<file path="config.mk">
export PLATFORM = ihp-sg13g2
export DESIGN_NAME = motor_pwm_ramp
export DESIGN_NICKNAME = d
export VERILOG_FILES = /design/src/rtl/motor_pkg.sv /design/src/rtl/pwm_ramp_chan.sv /design/src/rtl/motor_pwm_ramp.sv
export SDC_FILE = /design/constraint.sdc
export NUM_CORES = 1
export LEC_CHECK = 0
export ABC_AREA = 0
export BUFFER_PORTS_ARGS = -buffer_cell sg13g2_buf_2
export CAP_MARGIN = 20
export CORE_AREA = 18 18 122 99
export DETAILED_ROUTE_END_ITERATION = 10
export DIE_AREA = 0 0 140 117
export PLACE_DENSITY_LB_ADDON = 0.08
export SYNTH_ARGS = -nofsm -noshare
export SYNTH_HDL_FRONTEND = slang
export SYNTH_SLANG_ARGS = --single-unit
</file>
<file path="constraint.sdc">
create_clock -name clk -period 1.9 [get_ports clk]
set_input_delay 0.38 -clock clk [delete_from_list [all_inputs] [get_ports clk]]
set_output_delay 0.38 -clock clk [all_outputs]
set_load 0.005 [all_outputs]
</file>
<file path="src/rtl/motor_pkg.sv">
// Shared types and constants for the wheel PWM slew limiter.
// clamp_pwm saturates a signed command to +/-lim using one extra bit of headroom.
package motor_pkg;

  localparam int PWM_W           = 8;
  localparam int PWM_MAX_DEF     = 100;
  localparam int STEP_CYCLES_DEF = 120000;

  typedef logic signed [PWM_W-1:0] pwm_t;
  typedef logic signed [PWM_W:0]   pwm_ext_t;

  function automatic pwm_t clamp_pwm(input pwm_t v, input pwm_ext_t lim);
    pwm_ext_t v_ext;
    pwm_ext_t neg_lim;
    v_ext   = {v[PWM_W-1], v};
    neg_lim = -lim;
    if (v_ext > lim)
      return lim[PWM_W-1:0];
    else if (v_ext < neg_lim)
      return neg_lim[PWM_W-1:0];
    else
      return v;
  endfunction

endpackage

</file>
<file path="src/rtl/pwm_ramp_chan.sv">
// One ramped PWM channel: clamps the target and steps the registered output by +/-1 per tick.
// changed flags that the value loaded on the coming edge differs from the current one.
module pwm_ramp_chan
  import motor_pkg::*;
#(
  parameter int PWM_MAX = PWM_MAX_DEF
) (
  input  logic clk,
  input  logic rst_n,
  input  logic tick,
  input  logic estop,
  input  pwm_t tgt,
  output pwm_t pwm,
  output logic changed
);

  localparam pwm_ext_t LIM = pwm_ext_t'(PWM_MAX);

  pwm_t     tgt_c;
  pwm_t     pwm_nxt;
  pwm_ext_t cur_ext;
  pwm_ext_t tgt_ext;
  pwm_ext_t nxt_ext;

  // The output is always within +/-LIM and the target is clamped, so +/-1 cannot wrap.
  always_comb begin
    tgt_c   = clamp_pwm(tgt, LIM);
    cur_ext = {pwm[PWM_W-1], pwm};
    tgt_ext = {tgt_c[PWM_W-1], tgt_c};
    nxt_ext = cur_ext;
    if (estop) begin
      nxt_ext = '0;
    end else if (tick) begin
      if (cur_ext < tgt_ext)
        nxt_ext = cur_ext + pwm_ext_t'(1);
      else if (cur_ext > tgt_ext)
        nxt_ext = cur_ext - pwm_ext_t'(1);
    end
    pwm_nxt = nxt_ext[PWM_W-1:0];
    changed = (pwm_nxt != pwm);
  end

  always_ff @(posedge clk or negedge rst_n) begin
    if (!rst_n)
      pwm <= '0;
    else
      pwm <= pwm_nxt;
  end

endmodule

</file>
<file path="src/rtl/motor_pwm_ramp.sv">
// Slew-rate limiter for the left/right wheel PWM commands feeding the SPI controller.
// Owns the shared ramp tick counter, the update strobe and the at-target compare.
module motor_pwm_ramp
  import motor_pkg::*;
#(
  parameter int STEP_CYCLES = STEP_CYCLES_DEF,
  parameter int PWM_MAX     = PWM_MAX_DEF
) (
  input  logic clk,
  input  logic rst_n,
  input  pwm_t tgt_left_i,
  input  pwm_t tgt_rght_i,
  input  logic estop_i,
  output pwm_t pwm_left_o,
  output pwm_t pwm_rght_o,
  output logic upd_o,
  output logic at_tgt_o
);

  localparam int                CNT_W    = (STEP_CYCLES > 1) ? $clog2(STEP_CYCLES) : 1;
  localparam logic [CNT_W-1:0]  CNT_LAST = CNT_W'(STEP_CYCLES - 1);
  localparam pwm_ext_t          LIM      = pwm_ext_t'(PWM_MAX);

  logic [CNT_W-1:0] cnt;
  logic             tick;
  logic             chg_left;
  logic             chg_rght;

  assign tick = (cnt == CNT_LAST);

  // Estop parks the counter at 0 so the first step after release is a full period away.
  always_ff @(posedge clk or negedge rst_n) begin
    if (!rst_n)
      cnt <= '0;
    else if (estop_i || tick)
      cnt <= '0;
    else
      cnt <= cnt + CNT_W'(1);
  end

  pwm_ramp_chan #(.PWM_MAX(PWM_MAX)) u_chan_left (
    .clk     (clk),
    .rst_n   (rst_n),
    .tick    (tick),
    .estop   (estop_i),
    .tgt     (tgt_left_i),
    .pwm     (pwm_left_o),
    .changed (chg_left)
  );

  pwm_ramp_chan #(.PWM_MAX(PWM_MAX)) u_chan_rght (
    .clk     (clk),
    .rst_n   (rst_n),
    .tick    (tick),
    .estop   (estop_i),
    .tgt     (tgt_rght_i),
    .pwm     (pwm_rght_o),
    .changed (chg_rght)
  );

  always_ff @(posedge clk or negedge rst_n) begin
    if (!rst_n)
      upd_o <= 1'b0;
    else
      upd_o <= chg_left | chg_rght;
  end

  assign at_tgt_o = (pwm_left_o == clamp_pwm(tgt_left_i, LIM)) &&
                    (pwm_rght_o == clamp_pwm(tgt_rght_i, LIM));

endmodule

</file>
Word level (Yosys, flattened, before mapping)
Index checks and enable logic that the tools add are counted.
{ "word_totals": {"ff_bits": 34, "input_bits": 19, "output_inout_bits": 18, "wordCells": 38} }
{ "classes": {"n_addsub": 5, "order_cmp": 8, "n_eq_ne": 5, "n_mux": 13, "bitwise_logic": 1, "reduce_logical": 2} }
{ "op_table": {"columns": ["operator", "count"], "rows": [
  ["$mux W8", 12],
  ["$add A17 B1 Y17 const B", 1],
  ["$eq A17 B17 Y1 const B", 1],
  ["$mux W17", 1],
  ["$add A8 B2 Y8 const B", 2],
  ["$eq A8 B8 Y1", 2],
  ["$gt A8 B8 Y1", 2],
  ["$gt A8 B8 Y1 const B", 2],
  ["$lt A8 B8 Y1", 2],
  ["$lt A8 B8 Y1 const B", 2],
  ["$ne A8 B8 Y1", 2],
  ["$sub A8 B2 Y8 const B", 2],
  ["$logic_and A1 B1 Y1", 1],
  ["$logic_or A1 B1 Y1", 1],
  ["$or A1 B1 Y1", 1]
]} }

Longest topological paths before layout
Gate-level depths: netlist (run 1).
{ "logic_depth": {"depth_word": 10, "ltp_mapped": 11, "mapped_depth_nobuf": 9} }

Modules after synthesis
Synthesis (run 1) repeated with hierarchy kept, for this count alone.
{ "hier_totals": {"cells_unflattened": 477, "hier_area_um2": 6261.1} }
{ "by_module_without_submodules": {"columns": ["mod", "instances", "cells_per_inst", "area_per_inst_um2", "seq_area_each_um2"], "rows": [
  ["pwm_ramp_chan", 2, 155, 1957.7, 391.9],
  ["motor_pwm_ramp", 1, 167, 2345.8, 881.8]
]} }

Worst setup path before layout (run 1)
Ideal clock, no wire load.
{ "synth_timing": {"path_kind": "input-to-reg", "from": "input tgt_left_i[7]", "to": "register u_chan_left.pwm[6]", "setup_ps": 118, "t_arrival_ps": 1631, "t_required_ps": 1782, "slack_ps": 151, "cell_stages": 11, "n_path_buf": 2, "path_cell_list": "buf_8 > nand3b_1 > a21o_2 > and2_1 > a221oi_1 > a221oi_1 > nor2_1 > or2_1 > buf_4 > mux2_1 > mux2_1"} }
{ "synth_via": {"elab_chain_len": 8, "elab_cells_between_ends": 10, "cone_classes": "4 x order compare; 6 x mux"} }
{ "synth_lines": {"columns": ["element", "line", "rtl"], "rows": [
  ["start: declaration", "motor_pwm_ramp.sv:11", "input pwm_t tgt_left_i,"],
  ["$lt A8 B8 Y1", "motor_pkg.sv:19", "else if (v_ext < neg_lim)"],
  ["$mux W8", "motor_pkg.sv:19", null],
  ["$mux W8 *", "motor_pkg.sv:17", "if (v_ext > lim)"],
  ["$gt A8 B8 Y1", "pwm_ramp_chan.sv:36", "else if (cur_ext > tgt_ext)"],
  ["$mux W8", "pwm_ramp_chan.sv:36", null],
  ["$mux W8 *", "pwm_ramp_chan.sv:34", "if (cur_ext < tgt_ext)"],
  ["$mux W8 *", "pwm_ramp_chan.sv:33", "end else if (tick) begin"],
  ["$mux W8 *", "pwm_ramp_chan.sv:31", "if (estop) begin"],
  ["via u_chan_left.nxt_ext[6]", "pwm_ramp_chan.sv:23", "pwm_ext_t nxt_ext;"],
  ["end signal: assignment", "pwm_ramp_chan.sv:47", "pwm <= pwm_nxt;"],
  ["end: declaration", "pwm_ramp_chan.sv:13", "output pwm_t pwm,"]
]} }
The timed path passes the listed nets; every way through them passes the cells marked *.

Worst setup path in the final report (run 1)
{ "layout_timing": {"from": "input tgt_rght_i[7]", "to": "output at_tgt_o"} }
{ "layout_via": {"elab_chain_len": 5, "elab_cells_between_ends": 6, "cone_classes": "2 x order compare; 1 x eq/ne; 2 x mux; 1 x reduce/logical"} }
{ "layout_lines": {"columns": ["element", "line", "rtl"], "rows": [
  ["start: declaration", "motor_pwm_ramp.sv:12", "input pwm_t tgt_rght_i,"],
  ["$lt A8 B8 Y1", "motor_pkg.sv:19", null],
  ["$mux W8", "motor_pkg.sv:19", null],
  ["$mux W8 *", "motor_pkg.sv:17", null],
  ["$eq A8 B8 Y1 *", "motor_pwm_ramp.sv:69", "(pwm_rght_o == clamp_pwm(tgt_rght_i, LIM));"],
  ["$logic_and A1 B1 Y1 *", "motor_pwm_ramp.sv:68", "assign at_tgt_o = (pwm_left_o == clamp_pwm(tgt_left_i, LIM)) &&"],
  ["end: declaration", "motor_pwm_ramp.sv:17", "output logic at_tgt_o"]
]} }
Mark *: on every way between the ends. The rest lies on a longest branch, timed or not.

==> summary.txt, run 1 <==
Layout
  • Synth-to-layout area growth: 11.8%
  • Final non-filler cell total: 386
  • ANT cells: 0
  • Most common cell after layout, fill and taps aside: nor2_1
  • Share of cells above drive strength 1: between 10% and 20%
  • FF+latch area: 1670 um2
  • Fin nets: 401
  • Area of the multi-input gates: about 2700 um2
  • Most frequent cells in the layout: 46 x nor2_1, 39 x buf_2, 32 x dfrbpq_1
  • Fill count: 470

Detailed routing
  • Average vias per placed instance: 6.15
  • DRT iter0 DRCs: 106
  • Post-Route WL: roughly 8500 um
  • DRC Markers: 0
  • WL/cell: 22.0 um
  • ANT nets after route: 0
  • Vias: 2373
  • 1st-pass router iterations: 4

CTS
  • CTS clock-pin slew for the worst setup and hold paths: roughly 0.04 ns
  • Clk Tree Root Cell: buf_4
  • CTS tree: done
  • H-tree level count: 3
  • Skew-Pair Late Insertion Delay: 0.23 ns
  • CTS Buffer Depth: 2
  • Num CTS Buffers: 9
  • Clock sinks: 34
  • Cts hold-fix bufs: 0

Timing
  • Post-layout min period: between 1.5 and 2 ns
  • RSZ-0062 raised after global routing: false
  • Max Slew Vio Count: 0
  • Setup tns final: 0 ns
  • Fin. Hold Viols: 0
  • Worst-Margin Slew: 0.254 ns
  • Pins over their fanout limit: 0
  • Clock Skew: 0.00623 ns
  • Endpoints failing setup: 0
  • Max frequency: about 570 MHz
  • Relative slew slack: 89.9%
  • Fin crit share: 92.9%

Critical path
  • R2R setup slack: 0.22 ns
  • Crit-path cells: buf_2 -> nor2b_2 -> nand3_1 -> buf_1 -> nand3_1 -> xor2_1 -> and4_1 -> and2_1 -> buf_2
  • Required time worst endpoint: 1.52 ns
  • CP endpoint kind: output pin
  • Slowest CP cell: and4_1
  • CP Class: in -> out
  • Slowest stage delay, CP: 0.20 ns
  • Startpoint Class: input pin
  • CP arrival: approximately 1.4 ns
  • Crit-path max FO: 7

Yosys
  • Syn nets: 339
  • Seq/Total Area, Yosys: 36.0%
  • Post-synth top area share: 36.0%
  • Avg Cell Area, Syn: 14.5 um2
  • Distinct cells, synth: 35
  • Ys flop type: dfrbpq_1
  • Largest area contributor in the netlist: dfrbpq_1
  • Mapped Cells: 320
  • Mapped cell area: between 4000 and 5000 um2
  • Synth warn: 1
  • Seq cells post-synth: 34
  • Top post-synthesis cells by area: dfrbpq_1 36%, nor2_1 7.2%, xor2_1 5.0%, xnor2_1 4.7%, mux2_1 3.9%

Floorplanning
  • Die Height: between 100 and 150 um
  • Die area: 16400 um2
  • I/O pin total: 37
  • Core box area: 8230 um2
  • Die X: 140 um
  • Tap cell count: 0
  • Row cnt: 21
  • Initial Util: 56.2%

Pwr
  • Peak VDD IR: ~5400 uV
  • Leakage: between 200 and 250 nW
  • Power Density: 281 nW/um2

Status
  • Status: complete, no violations

Global routing
  • Number of global-route vias before repair: 2449
  • Initial antenna violation count: 0
  • First-pass GRT wire length: approximately 14000 um
  • Gr usage total: 7.26%
  • Grt ovf: 0
  • Pin count of the biggest net entering global routing: 9

Worst hold path
  • Hold WC Path Type: reg -> reg

Place
  • Cell Count Post-Placement: 369
  • Final GP Congestion: about 0.45
  • Number of I/O port buffers: 36
  • HPWL Detailed: 6580 um

Run
  • Max cap viols: 0
==> final cells by class <==
cell class                 instances  share of cell area, %
clock inverter                     6                  0.631
multi-input combinational        261                   53.0
inverter                          12                   1.26
timing repair buffer              64                   10.3
clock buffer                       9                   2.53
sequential                        34                   32.3
==> flip-flops by register name, indices dropped and copies added, names as in the netlist <==
name and flops:
upd_o 1, cnt 17, u_chan_left.pwm 8, u_chan_rght.pwm 8
==> power by group <==
group | internal [mW] | switching, mW | total (mW)
Combinational | 0.0465 | 0.0647 | 0.111
Clock | 0.183 | 0.183 | 0.366
Sequential | 0.972 | 0.00343 | 0.976
==> worst paths after layout <==
| kind | from | end | cells after the start |
|---|---|---|---|
| worst max register to register | u_chan_left.pwm[3] | u_chan_left.pwm[4] | 10 |
| max in group asynchronous | rst_n | u_chan_rght.pwm[0] | 3 |
| worst min register to register | cnt[0] | cnt[0] | 1 |
| worst max-delay path | tgt_rght_i[7] | at_tgt_o | 9 |
| min in group asynchronous | rst_n | cnt[1] | 1 |
| worst min-delay path | cnt[0] | cnt[0] | 1 |
==> stage by stage <==
stage / cell area (um2) / worst slack [ns] / hold slack [ns] / power, mW / util (%)
after floorplan: 4630 / 0.151 / 0.281 / 1.05 / -
after global placement: 4990 / 0.00426 / 0.300 / 1.09 / 60.6
after detailed placement: 4990 / -0.0285 / 0.312 / 1.10 / 60.6
after CTS: 5150 / 0.0253 / 0.324 / 1.47 / 62.6
after global routing: 5170 / 0.0297 / 0.337 / 1.51 / 62.9
final: 5170 / 0.136 / 0.321 / 1.45 / 62.9
==> Yosys cell counts (all sizes together), types with 9 or more instances <==
master   n
mux2    10
and2     9
nand3   19
nand2   15
a21o     9
buf     13
nor2b   13
inv     12
xor2    16
nor2    48
xnor2   15
dfrbpq  34
nand2b  13
o21ai   20
a21oi   19
==> cells by family (layout without fill, tap and decap cells) <==
group	Yosys count	after routing	synth area share (%)
and+or+nand+nor	166	166	33.4
AOI/OAI and AO/OA	54	54	12.0
xor gates and xnor gates	31	31	9.72
muxes	10	10	3.92
buffers and inverters	25	91	4.94
DFF	34	34	36.0
==> what timing repair did <==
item / 4_1_cts / 5_1_grt
pin swaps: 0 / 1
resized for setup: 1 / 3
setup buffers: 0 / 2
setup endpoints to repair: 1 / 1
==> critical path, delay by kind of cell <==
family,cells,cell delay (ns)
xor gates and xnor gates,1,0.11
buffers and inverters,3,0.27
and+or+nand+nor,5,0.62
==> layer usage <==
| layer | GRT usage (%) | wire (um) |
|---|---|---|
| Metal2 | 17.6 | 4480 |
| Metal3 | 12.0 | 3900 |
| Metal4 | 0 | 94 |
| Metal5 | 0 | 0 |
(Power assumes the default switching activity.)
==> run 2, diff against run 1 <==
==> constraint.sdc (replaced) <==
create_clock -name clk -period 1.9 [get_ports clk]
set_input_delay 0.57 -clock clk [delete_from_list [all_inputs] [get_ports clk]]
set_output_delay 0.57 -clock clk [all_outputs]
set_load 0.005 [all_outputs]
==> run 2 against run 1 <==
Against the previous run:
- the run now ends with negative setup slack unresolved
- worst hold slack is essentially flat
- utilization grew 7.1 points
- combinational power grew 32%
- via count grew 6.3%
- global-route usage grew 0.50 points
- critical path type unchanged
- highest routed layer unchanged
==> summary.txt, run 2 (synthesis results as in run 1) <==
Pwr
  • Leakage: 185 nW (was 208 nW)
  • Peak VDD IR: 3890 uV (was 5380 uV)
  • Power Density: 256 nW/um2 (was 281 nW/um2)

CTS
  • Clock sinks: 34 (unchanged)
  • Num CTS Buffers: 9 (unchanged)
  • Skew-Pair Late Insertion Delay: 0.22 ns (was 0.23 ns)
  • CTS clock-pin slew for the worst setup and hold paths: 0.04 ns (about the same)
  • CTS tree: done (unchanged)
  • H-tree level count: 3 (unchanged)
  • CTS Buffer Depth: 2 (unchanged)
  • Clk Tree Root Cell: buf_4 (unchanged)

Worst hold path
  • Hold WC Path Type: reg -> reg (unchanged)
  • Beginning of the worst hold path: cnt[0] (unchanged)

Floorplanning
  • Row cnt: 21 (unchanged)
  • Die X: 140 um (unchanged)
  • Initial Util: 56.2% (unchanged)
  • I/O pin total: 37 (unchanged)
  • Die Height: 117 um (unchanged)
  • Tap cell count: 0 (unchanged)
  • Core box area: 8230 um2 (unchanged)
  • Die area: 16400 um2 (unchanged)

Detailed routing
  • DRC Markers: 0 (unchanged)
  • WL/cell: 20.8 um (was 22.0 um)
  • Metal2 wire length: 4860 um (was 4480 um)
  • 1st-pass router iterations: 5 (was 4)
  • Metal3 wire length: 3970 um (was 3900 um)
  • Post-Route WL: 9060 um (was 8470 um)
  • DRT iter0 DRCs: 137 (was 106)
  • ANT nets after route: 0 (unchanged)
  • Vias: 2523 (was 2373)
  • Metal4 routed WL: 233 um (was 94 um)
  • Average vias per placed instance: 5.80 (was 6.15)

Timing
  • Fin. Hold Viols: 0 (unchanged)
  • Max Slew Vio Count: 0 (unchanged)
  • Relative slew slack: 90.9% (was 89.9%)
  • Max frequency: 485 MHz (was 567 MHz)
  • RSZ-0062 raised after global routing: true (was false)
  • Worst-Margin Slew: 0.228 ns (was 0.254 ns)
  • Clock Skew: 0.00395 ns (was 0.00623 ns)
  • Fin crit share: 108% (was 92.9%)
  • Pins over their fanout limit: 0 (unchanged)
  • Setup WS post-layout: -0.160 ns (was 0.136 ns)
  • WHS: 0.321 ns (about the same)
  • Endpoints failing setup: 1 (was 0)
  • Post-layout min period: 2.06 ns (was 1.76 ns)

Critical path
  • CP arrival: 1.49 ns (was 1.38 ns)
  • CP endpoint kind: output pin (unchanged)
  • Reg2reg start: u_chan_rght.pwm[6] (was u_chan_left.pwm[3])
  • Reg2reg path depth: 11 (was 10)
  • CP Class: in -> out (unchanged)
  • Crit-path max FO: 3 (was 7)
  • Required time worst endpoint: 1.33 ns (was 1.52 ns)
  • R2R setup slack: 0.23 ns (was 0.22 ns)
  • Startpoint Class: input pin (unchanged)
  • CP endpoint: at_tgt_o (unchanged)
  • Worst Setup SP: tgt_left_i[0] (was tgt_rght_i[7])
  • FF-to-FF End: u_chan_rght.pwm[6] (was u_chan_left.pwm[4])

Layout
  • Most frequent cells in the layout: 66 x buf_1, 43 x nor2_1, 40 x buf_2 (was 46 x nor2_1, 39 x buf_2, 32 x dfrbpq_1)
  • Top reg by flops: cnt (unchanged)
  • ANT cells: 0 (unchanged)
  • FF+latch area: 1670 um2 (about the same)
  • Fin nets: 450 (was 401)
  • Fill count: 416 (was 470)
  • Synth-to-layout area growth: 24.3% (was 11.8%)
  • Max reg flops: 17 (unchanged)
  • Share of cells above drive strength 1: 17.5% (was 15.5%)
  • Most common cell after layout, fill and taps aside: buf_1 (was nor2_1)
  • Final core area utilization: 69.9% (was 62.9%)
  • Area of the multi-input gates: 2810 um2 (was 2740 um2)
  • Largest registers: cnt (17), u_chan_left.pwm (8), u_chan_rght.pwm (8) (unchanged)

Global routing
  • First-pass GRT wire length: 14800 um (was 13700 um)
  • Initial antenna violation count: 0 (unchanged)
  • Pin count of the biggest net entering global routing: 9 (unchanged)
  • Number of global-route vias before repair: 2592 (was 2449)
  • Grt ovf: 0 (unchanged)
  • Gr usage total: 7.76% (was 7.26%)

Status
  • Status: finished, violations left (was complete, no violations)
  • Failing checks: negative setup slack

Run
  • Max cap viols: 0 (unchanged)

Place
  • Number of I/O port buffers: 36 (unchanged)
  • Final GP Congestion: 0.445 (was 0.452)
  • HPWL Detailed: 6860 um (was 6580 um)
run 2: cell types whose count changed in the layout (fill, tap and decap cells not counted), sizes merged:
| cell | delta |
|---|---|
| buf | +49 |
run 2: worst max-delay path, stage by stage:
cell and delay, ns:
buf_2 0.07, buf_1 0.07, nand2b_1 0.05, a21oi_1 0.10
nor4_1 0.16, and2_1 0.12, and4_1 0.18, and2_1 0.10
buf_2 0.07
run 2: stage by stage:
step	instance area, um2	cells	power [mW]	TNS (ns)	setup WS (ns)
floorplan	4660	320	1.06	-0.0774	-0.0192
global placement	5290	410	1.11	-2.13	-0.190
detailed placement	5290	410	1.11	-2.65	-0.233
CTS	5650	433	1.47	-0.474	-0.148
global route	5750	435	1.53	-0.829	-0.253
finish	5750	435	1.48	-0.160	-0.160
run 2: report_power, final:
group          internal (mW)  switching, mW
Clock                  0.183          0.170
Combinational         0.0735         0.0729
Sequential             0.973        0.00346
run 2: timing repair:
| action | in CTS | in global routing |
|---|---|---|
| hold endpoints to repair | 0 | 0 |
| hold buffers | 0 | 0 |
| setup endpoints to repair | 2 | 15 |
| pin swaps | 14 | 18 |
| gates resized for setup | 16 | 12 |
| gates cloned | 0 | 0 |
| setup buffers | 8 | 7 |
run 2: worst min path at each step:
stage / endpoint / slack [ns] / cells after the start
2_1_floorplan: cnt[0] / 0.28 / 1
3_3_place_gp: cnt[0] / 0.31 / 1
3_5_place_dp: cnt[0] / 0.32 / 1
4_1_cts: cnt[0] / 0.33 / 1
5_1_grt: cnt[0] / 0.34 / 1
6_report: cnt[0] / 0.32 / 1
run 2: cell type report:
class	instances	area share [%]
timing repair buffer	113	18.3
clock inverter	6	0.568
inverter	12	1.14
clock buffer	9	2.27
sequential	34	28.9
multi-input combinational	261	48.8
run 2: layer usage:
layer | vias up | GRT usage [%] | share of wire [%]
Metal3 | 53 | 12.7 | 44
Metal5 | - | 0 | 0
Metal2 | 1105 | 19.1 | 54
Metal1 | 1365 | - | -
Metal4 | 0 | 0 | 2.6
==> run 3, diff against run 2 <==
==> constraint.sdc (replaced) <==
create_clock -name clk -period 1.9 [get_ports clk]
set_input_delay 0.57 -clock clk [delete_from_list [all_inputs] [get_ports clk]]
set_output_delay 0.57 -clock clk [all_outputs]
set_load 0.1 [all_outputs]
==> run 3 against run 2 <==
Against the previous run:
- the flow still finishes with violations (negative setup slack)
- cell area rose by 2.7%
- sequential cell count is the same
- fmax shrank 2.8%
- first-iteration DRC count decreased by 31%
- count of clock-buffer cells in the layout stayed put
==> summary.txt, run 3 (synthesis results as in run 1) <==
Place
  • HPWL Detailed: 7040 um (was 6860 um)
  • DP Worst Slack: -0.266 ns (was -0.233 ns)
  • Final GP Congestion: 0.452 (was 0.445)
  • Number of I/O port buffers: 36 (unchanged)

Critical path
  • Slowest stage delay, CP: 0.19 ns (was 0.18 ns)
  • Required time worst endpoint: 1.33 ns (about the same)
  • CP arrival: 1.55 ns (was 1.49 ns)
  • Crit-path cells: buf_16 -> nor2_2 -> nand3_1 -> a21o_1 -> o21ai_1 -> and4_1 -> and2_2 -> buf_16 (was buf_2 -> buf_1 -> nand2b_1 -> a21oi_1 -> nor4_1 -> and2_1 -> and4_1 -> and2_1 -> buf_2)
  • WP buf/inv: 2 (was 3)
  • Top delay family on crit path: simple AND/OR/NAND/NOR gates (unchanged)
  • Critical path's most frequent cell: buf_16
  • CP endpoint kind: output pin (unchanged)
  • Crit-path max FO: 7 (was 3)
  • CP Class: in -> out (unchanged)
  • Slowest CP cell: and4_1 (unchanged)
  • Startpoint Class: input pin (unchanged)

Run
  • Max cap viols: 0 (unchanged)

Status
  • Failing checks: negative setup slack (unchanged)
  • Status: finished, violations left (unchanged)

Layout
  • Most common cell after layout, fill and taps aside: buf_1 (unchanged)
  • Share of cells above drive strength 1: 17.4% (was 17.5%)
  • Most frequent cells in the layout: 83 x buf_1, 46 x nor2_1, 42 x buf_2 (was 66 x buf_1, 43 x nor2_1, 40 x buf_2)
  • Max reg flops: 17 (unchanged)
  • FF+latch area: 1670 um2 (about the same)
  • Area of the multi-input gates: 2790 um2 (was 2810 um2)
  • Largest registers: cnt (17), u_chan_left.pwm (8), u_chan_rght.pwm (8) (unchanged)
  • ANT cells: 0 (unchanged)
  • Top reg by flops: cnt (unchanged)
  • Fin nets: 469 (was 450)
  • Fill count: 398 (was 416)
  • Synth-to-layout area growth: 27.7% (was 24.3%)

Floorplanning
  • Initial Util: 56.2% (unchanged)
  • Die Height: 117 um (unchanged)
  • Core box area: 8230 um2 (unchanged)
  • Die X: 140 um (unchanged)
  • I/O pin total: 37 (unchanged)
  • Die area: 16400 um2 (unchanged)
  • Row cnt: 21 (unchanged)
  • Tap cell count: 0 (unchanged)

Worst hold path
  • Hold WC Path Type: reg -> reg (unchanged)

Pwr
  • Comb power frac: 10.4% (was 9.9%)
  • Tot Pwr: 1.49 mW (was 1.48 mW)
  • Switch share: 17.4% (was 16.7%)
  • Clock network fraction of total power: 24.2% (was 23.9%)
  • Switching power: 260 uW (was 246 uW)
  • Leakage: 179 nW (was 185 nW)
  • Peak VDD IR: 2480 uV (was 3890 uV)
  • Power Density: 253 nW/um2 (was 256 nW/um2)
  • Int Power: 1.23 mW (about the same)
  • Sequential share of power: 65.4% (was 66.2%)

Timing
  • Worst-Margin Slew: 0.224 ns (was 0.228 ns)
  • Post-layout min period: 2.12 ns (was 2.06 ns)
  • Setup WS post-layout: -0.220 ns (was -0.160 ns)
  • Max frequency: 472 MHz (was 485 MHz)
  • Relative slew slack: 91.1% (was 90.9%)
  • Setup tns final: -0.220 ns (was -0.160 ns)
  • WHS: 0.320 ns (was 0.321 ns)
  • Fin crit share: 112% (was 108%)
  • Max Slew Vio Count: 0 (unchanged)
  • Endpoints failing setup: 1 (unchanged)
  • Clock Skew: 0.00404 ns (was 0.00395 ns)
  • RSZ-0062 raised after global routing: true (unchanged)
  • Fin. Hold Viols: 0 (unchanged)
  • Pins over their fanout limit: 0 (unchanged)

Detailed routing
  • DRC Markers: 0 (unchanged)
  • WL/cell: 19.8 um (was 20.8 um)
  • DRT iter0 DRCs: 95 (was 137)
  • Metal2 wire length: 4630 um (was 4860 um)
  • Post-Route WL: 9000 um (was 9060 um)
  • 1st-pass router iterations: 4 (was 5)
  • Vias: 2626 (was 2523)
  • Metal3 wire length: 4140 um (was 3970 um)
  • Metal4 routed WL: 190 um (was 233 um)
  • ANT nets after route: 0 (unchanged)
  • Average vias per placed instance: 5.78 (was 5.80)

CTS
  • CTS Buffer Depth: 2 (unchanged)
  • Cts hold-fix bufs: 0 (unchanged)
  • Clock sinks: 34 (unchanged)
  • Num CTS Buffers: 9 (unchanged)
  • H-tree level count: 3 (unchanged)
  • CTS tree: done (unchanged)
  • Skew-Pair Late Insertion Delay: 0.22 ns (about the same)
  • CTS clock-pin slew for the worst setup and hold paths: 0.04 ns (about the same)
  • Clk Tree Root Cell: buf_4 (unchanged)

Global routing
  • Initial antenna violation count: 0 (unchanged)
  • Grt ovf: 0 (unchanged)
  • Number of global-route vias before repair: 2659 (was 2592)
  • Gr usage total: 7.73% (was 7.76%)
  • First-pass GRT wire length: 14800 um (about the same)
  • Pin count of the biggest net entering global routing: 9 (unchanged)
[run 3: layer usage]
metal,vias to the layer above,GRT usage [%],part of all wire (%)
Metal1,1407,-,-
Metal2,1172,18.1,51
Metal3,45,13.3,46
Metal4,2,0,2.1
Metal5,-,0,0.42
[run 3: power groups by stage]
stage / clock network (mW) / logic (mW) / registers [mW]
2_1_floorplan: 0 / 0.0690 / 0.991
3_3_place_gp: 0 / 0.132 / 0.987
3_5_place_dp: 0 / 0.134 / 0.988
4_1_cts: 0.374 / 0.142 / 0.976
5_1_grt: 0.411 / 0.169 / 0.975
6_report: 0.361 / 0.156 / 0.976
[run 3: timing repair]
action                     4_1_cts  5_1_grt
setup buffers                    6       13
setup endpoints to repair        6       15
pin swaps                       12       29
gates resized for setup          5       19
[run 3: final cells by class]
| cell class | count | share of cell area (%) |
|---|---|---|
| multi-input combinational | 261 | 47.3 |
| sequential | 34 | 28.2 |
| timing repair buffer | 132 | 20.6 |
| clock buffer | 9 | 2.21 |
| inverter | 12 | 1.14 |
| clock inverter | 6 | 0.552 |
[run 3: through the flow]
stage               instances  util [%]  area [um2]
floorplan                 320         -        4680
global route              454      71.8        5910
CTS                       449      69.8        5740
global placement          428      66.5        5470
finish                    454      71.8        5910
detailed placement        428      66.5        5470
[run 3: final timing paths]
check | slack, ns | cells past startpoint | to | from
max in group asynchronous | 0.92 | 3 | u_chan_rght.pwm[5] | rst_n
min reg2reg | 0.32 | 1 | cnt[0] | cnt[0]
max reg2reg | 0.27 | 9 | cnt[16] | cnt[0]
min | 0.32 | 1 | cnt[0] | cnt[0]
max | -0.22 | 8 | at_tgt_o | tgt_left_i[5]
min in group asynchronous | 0.58 | 1 | u_chan_left.pwm[7] | rst_n
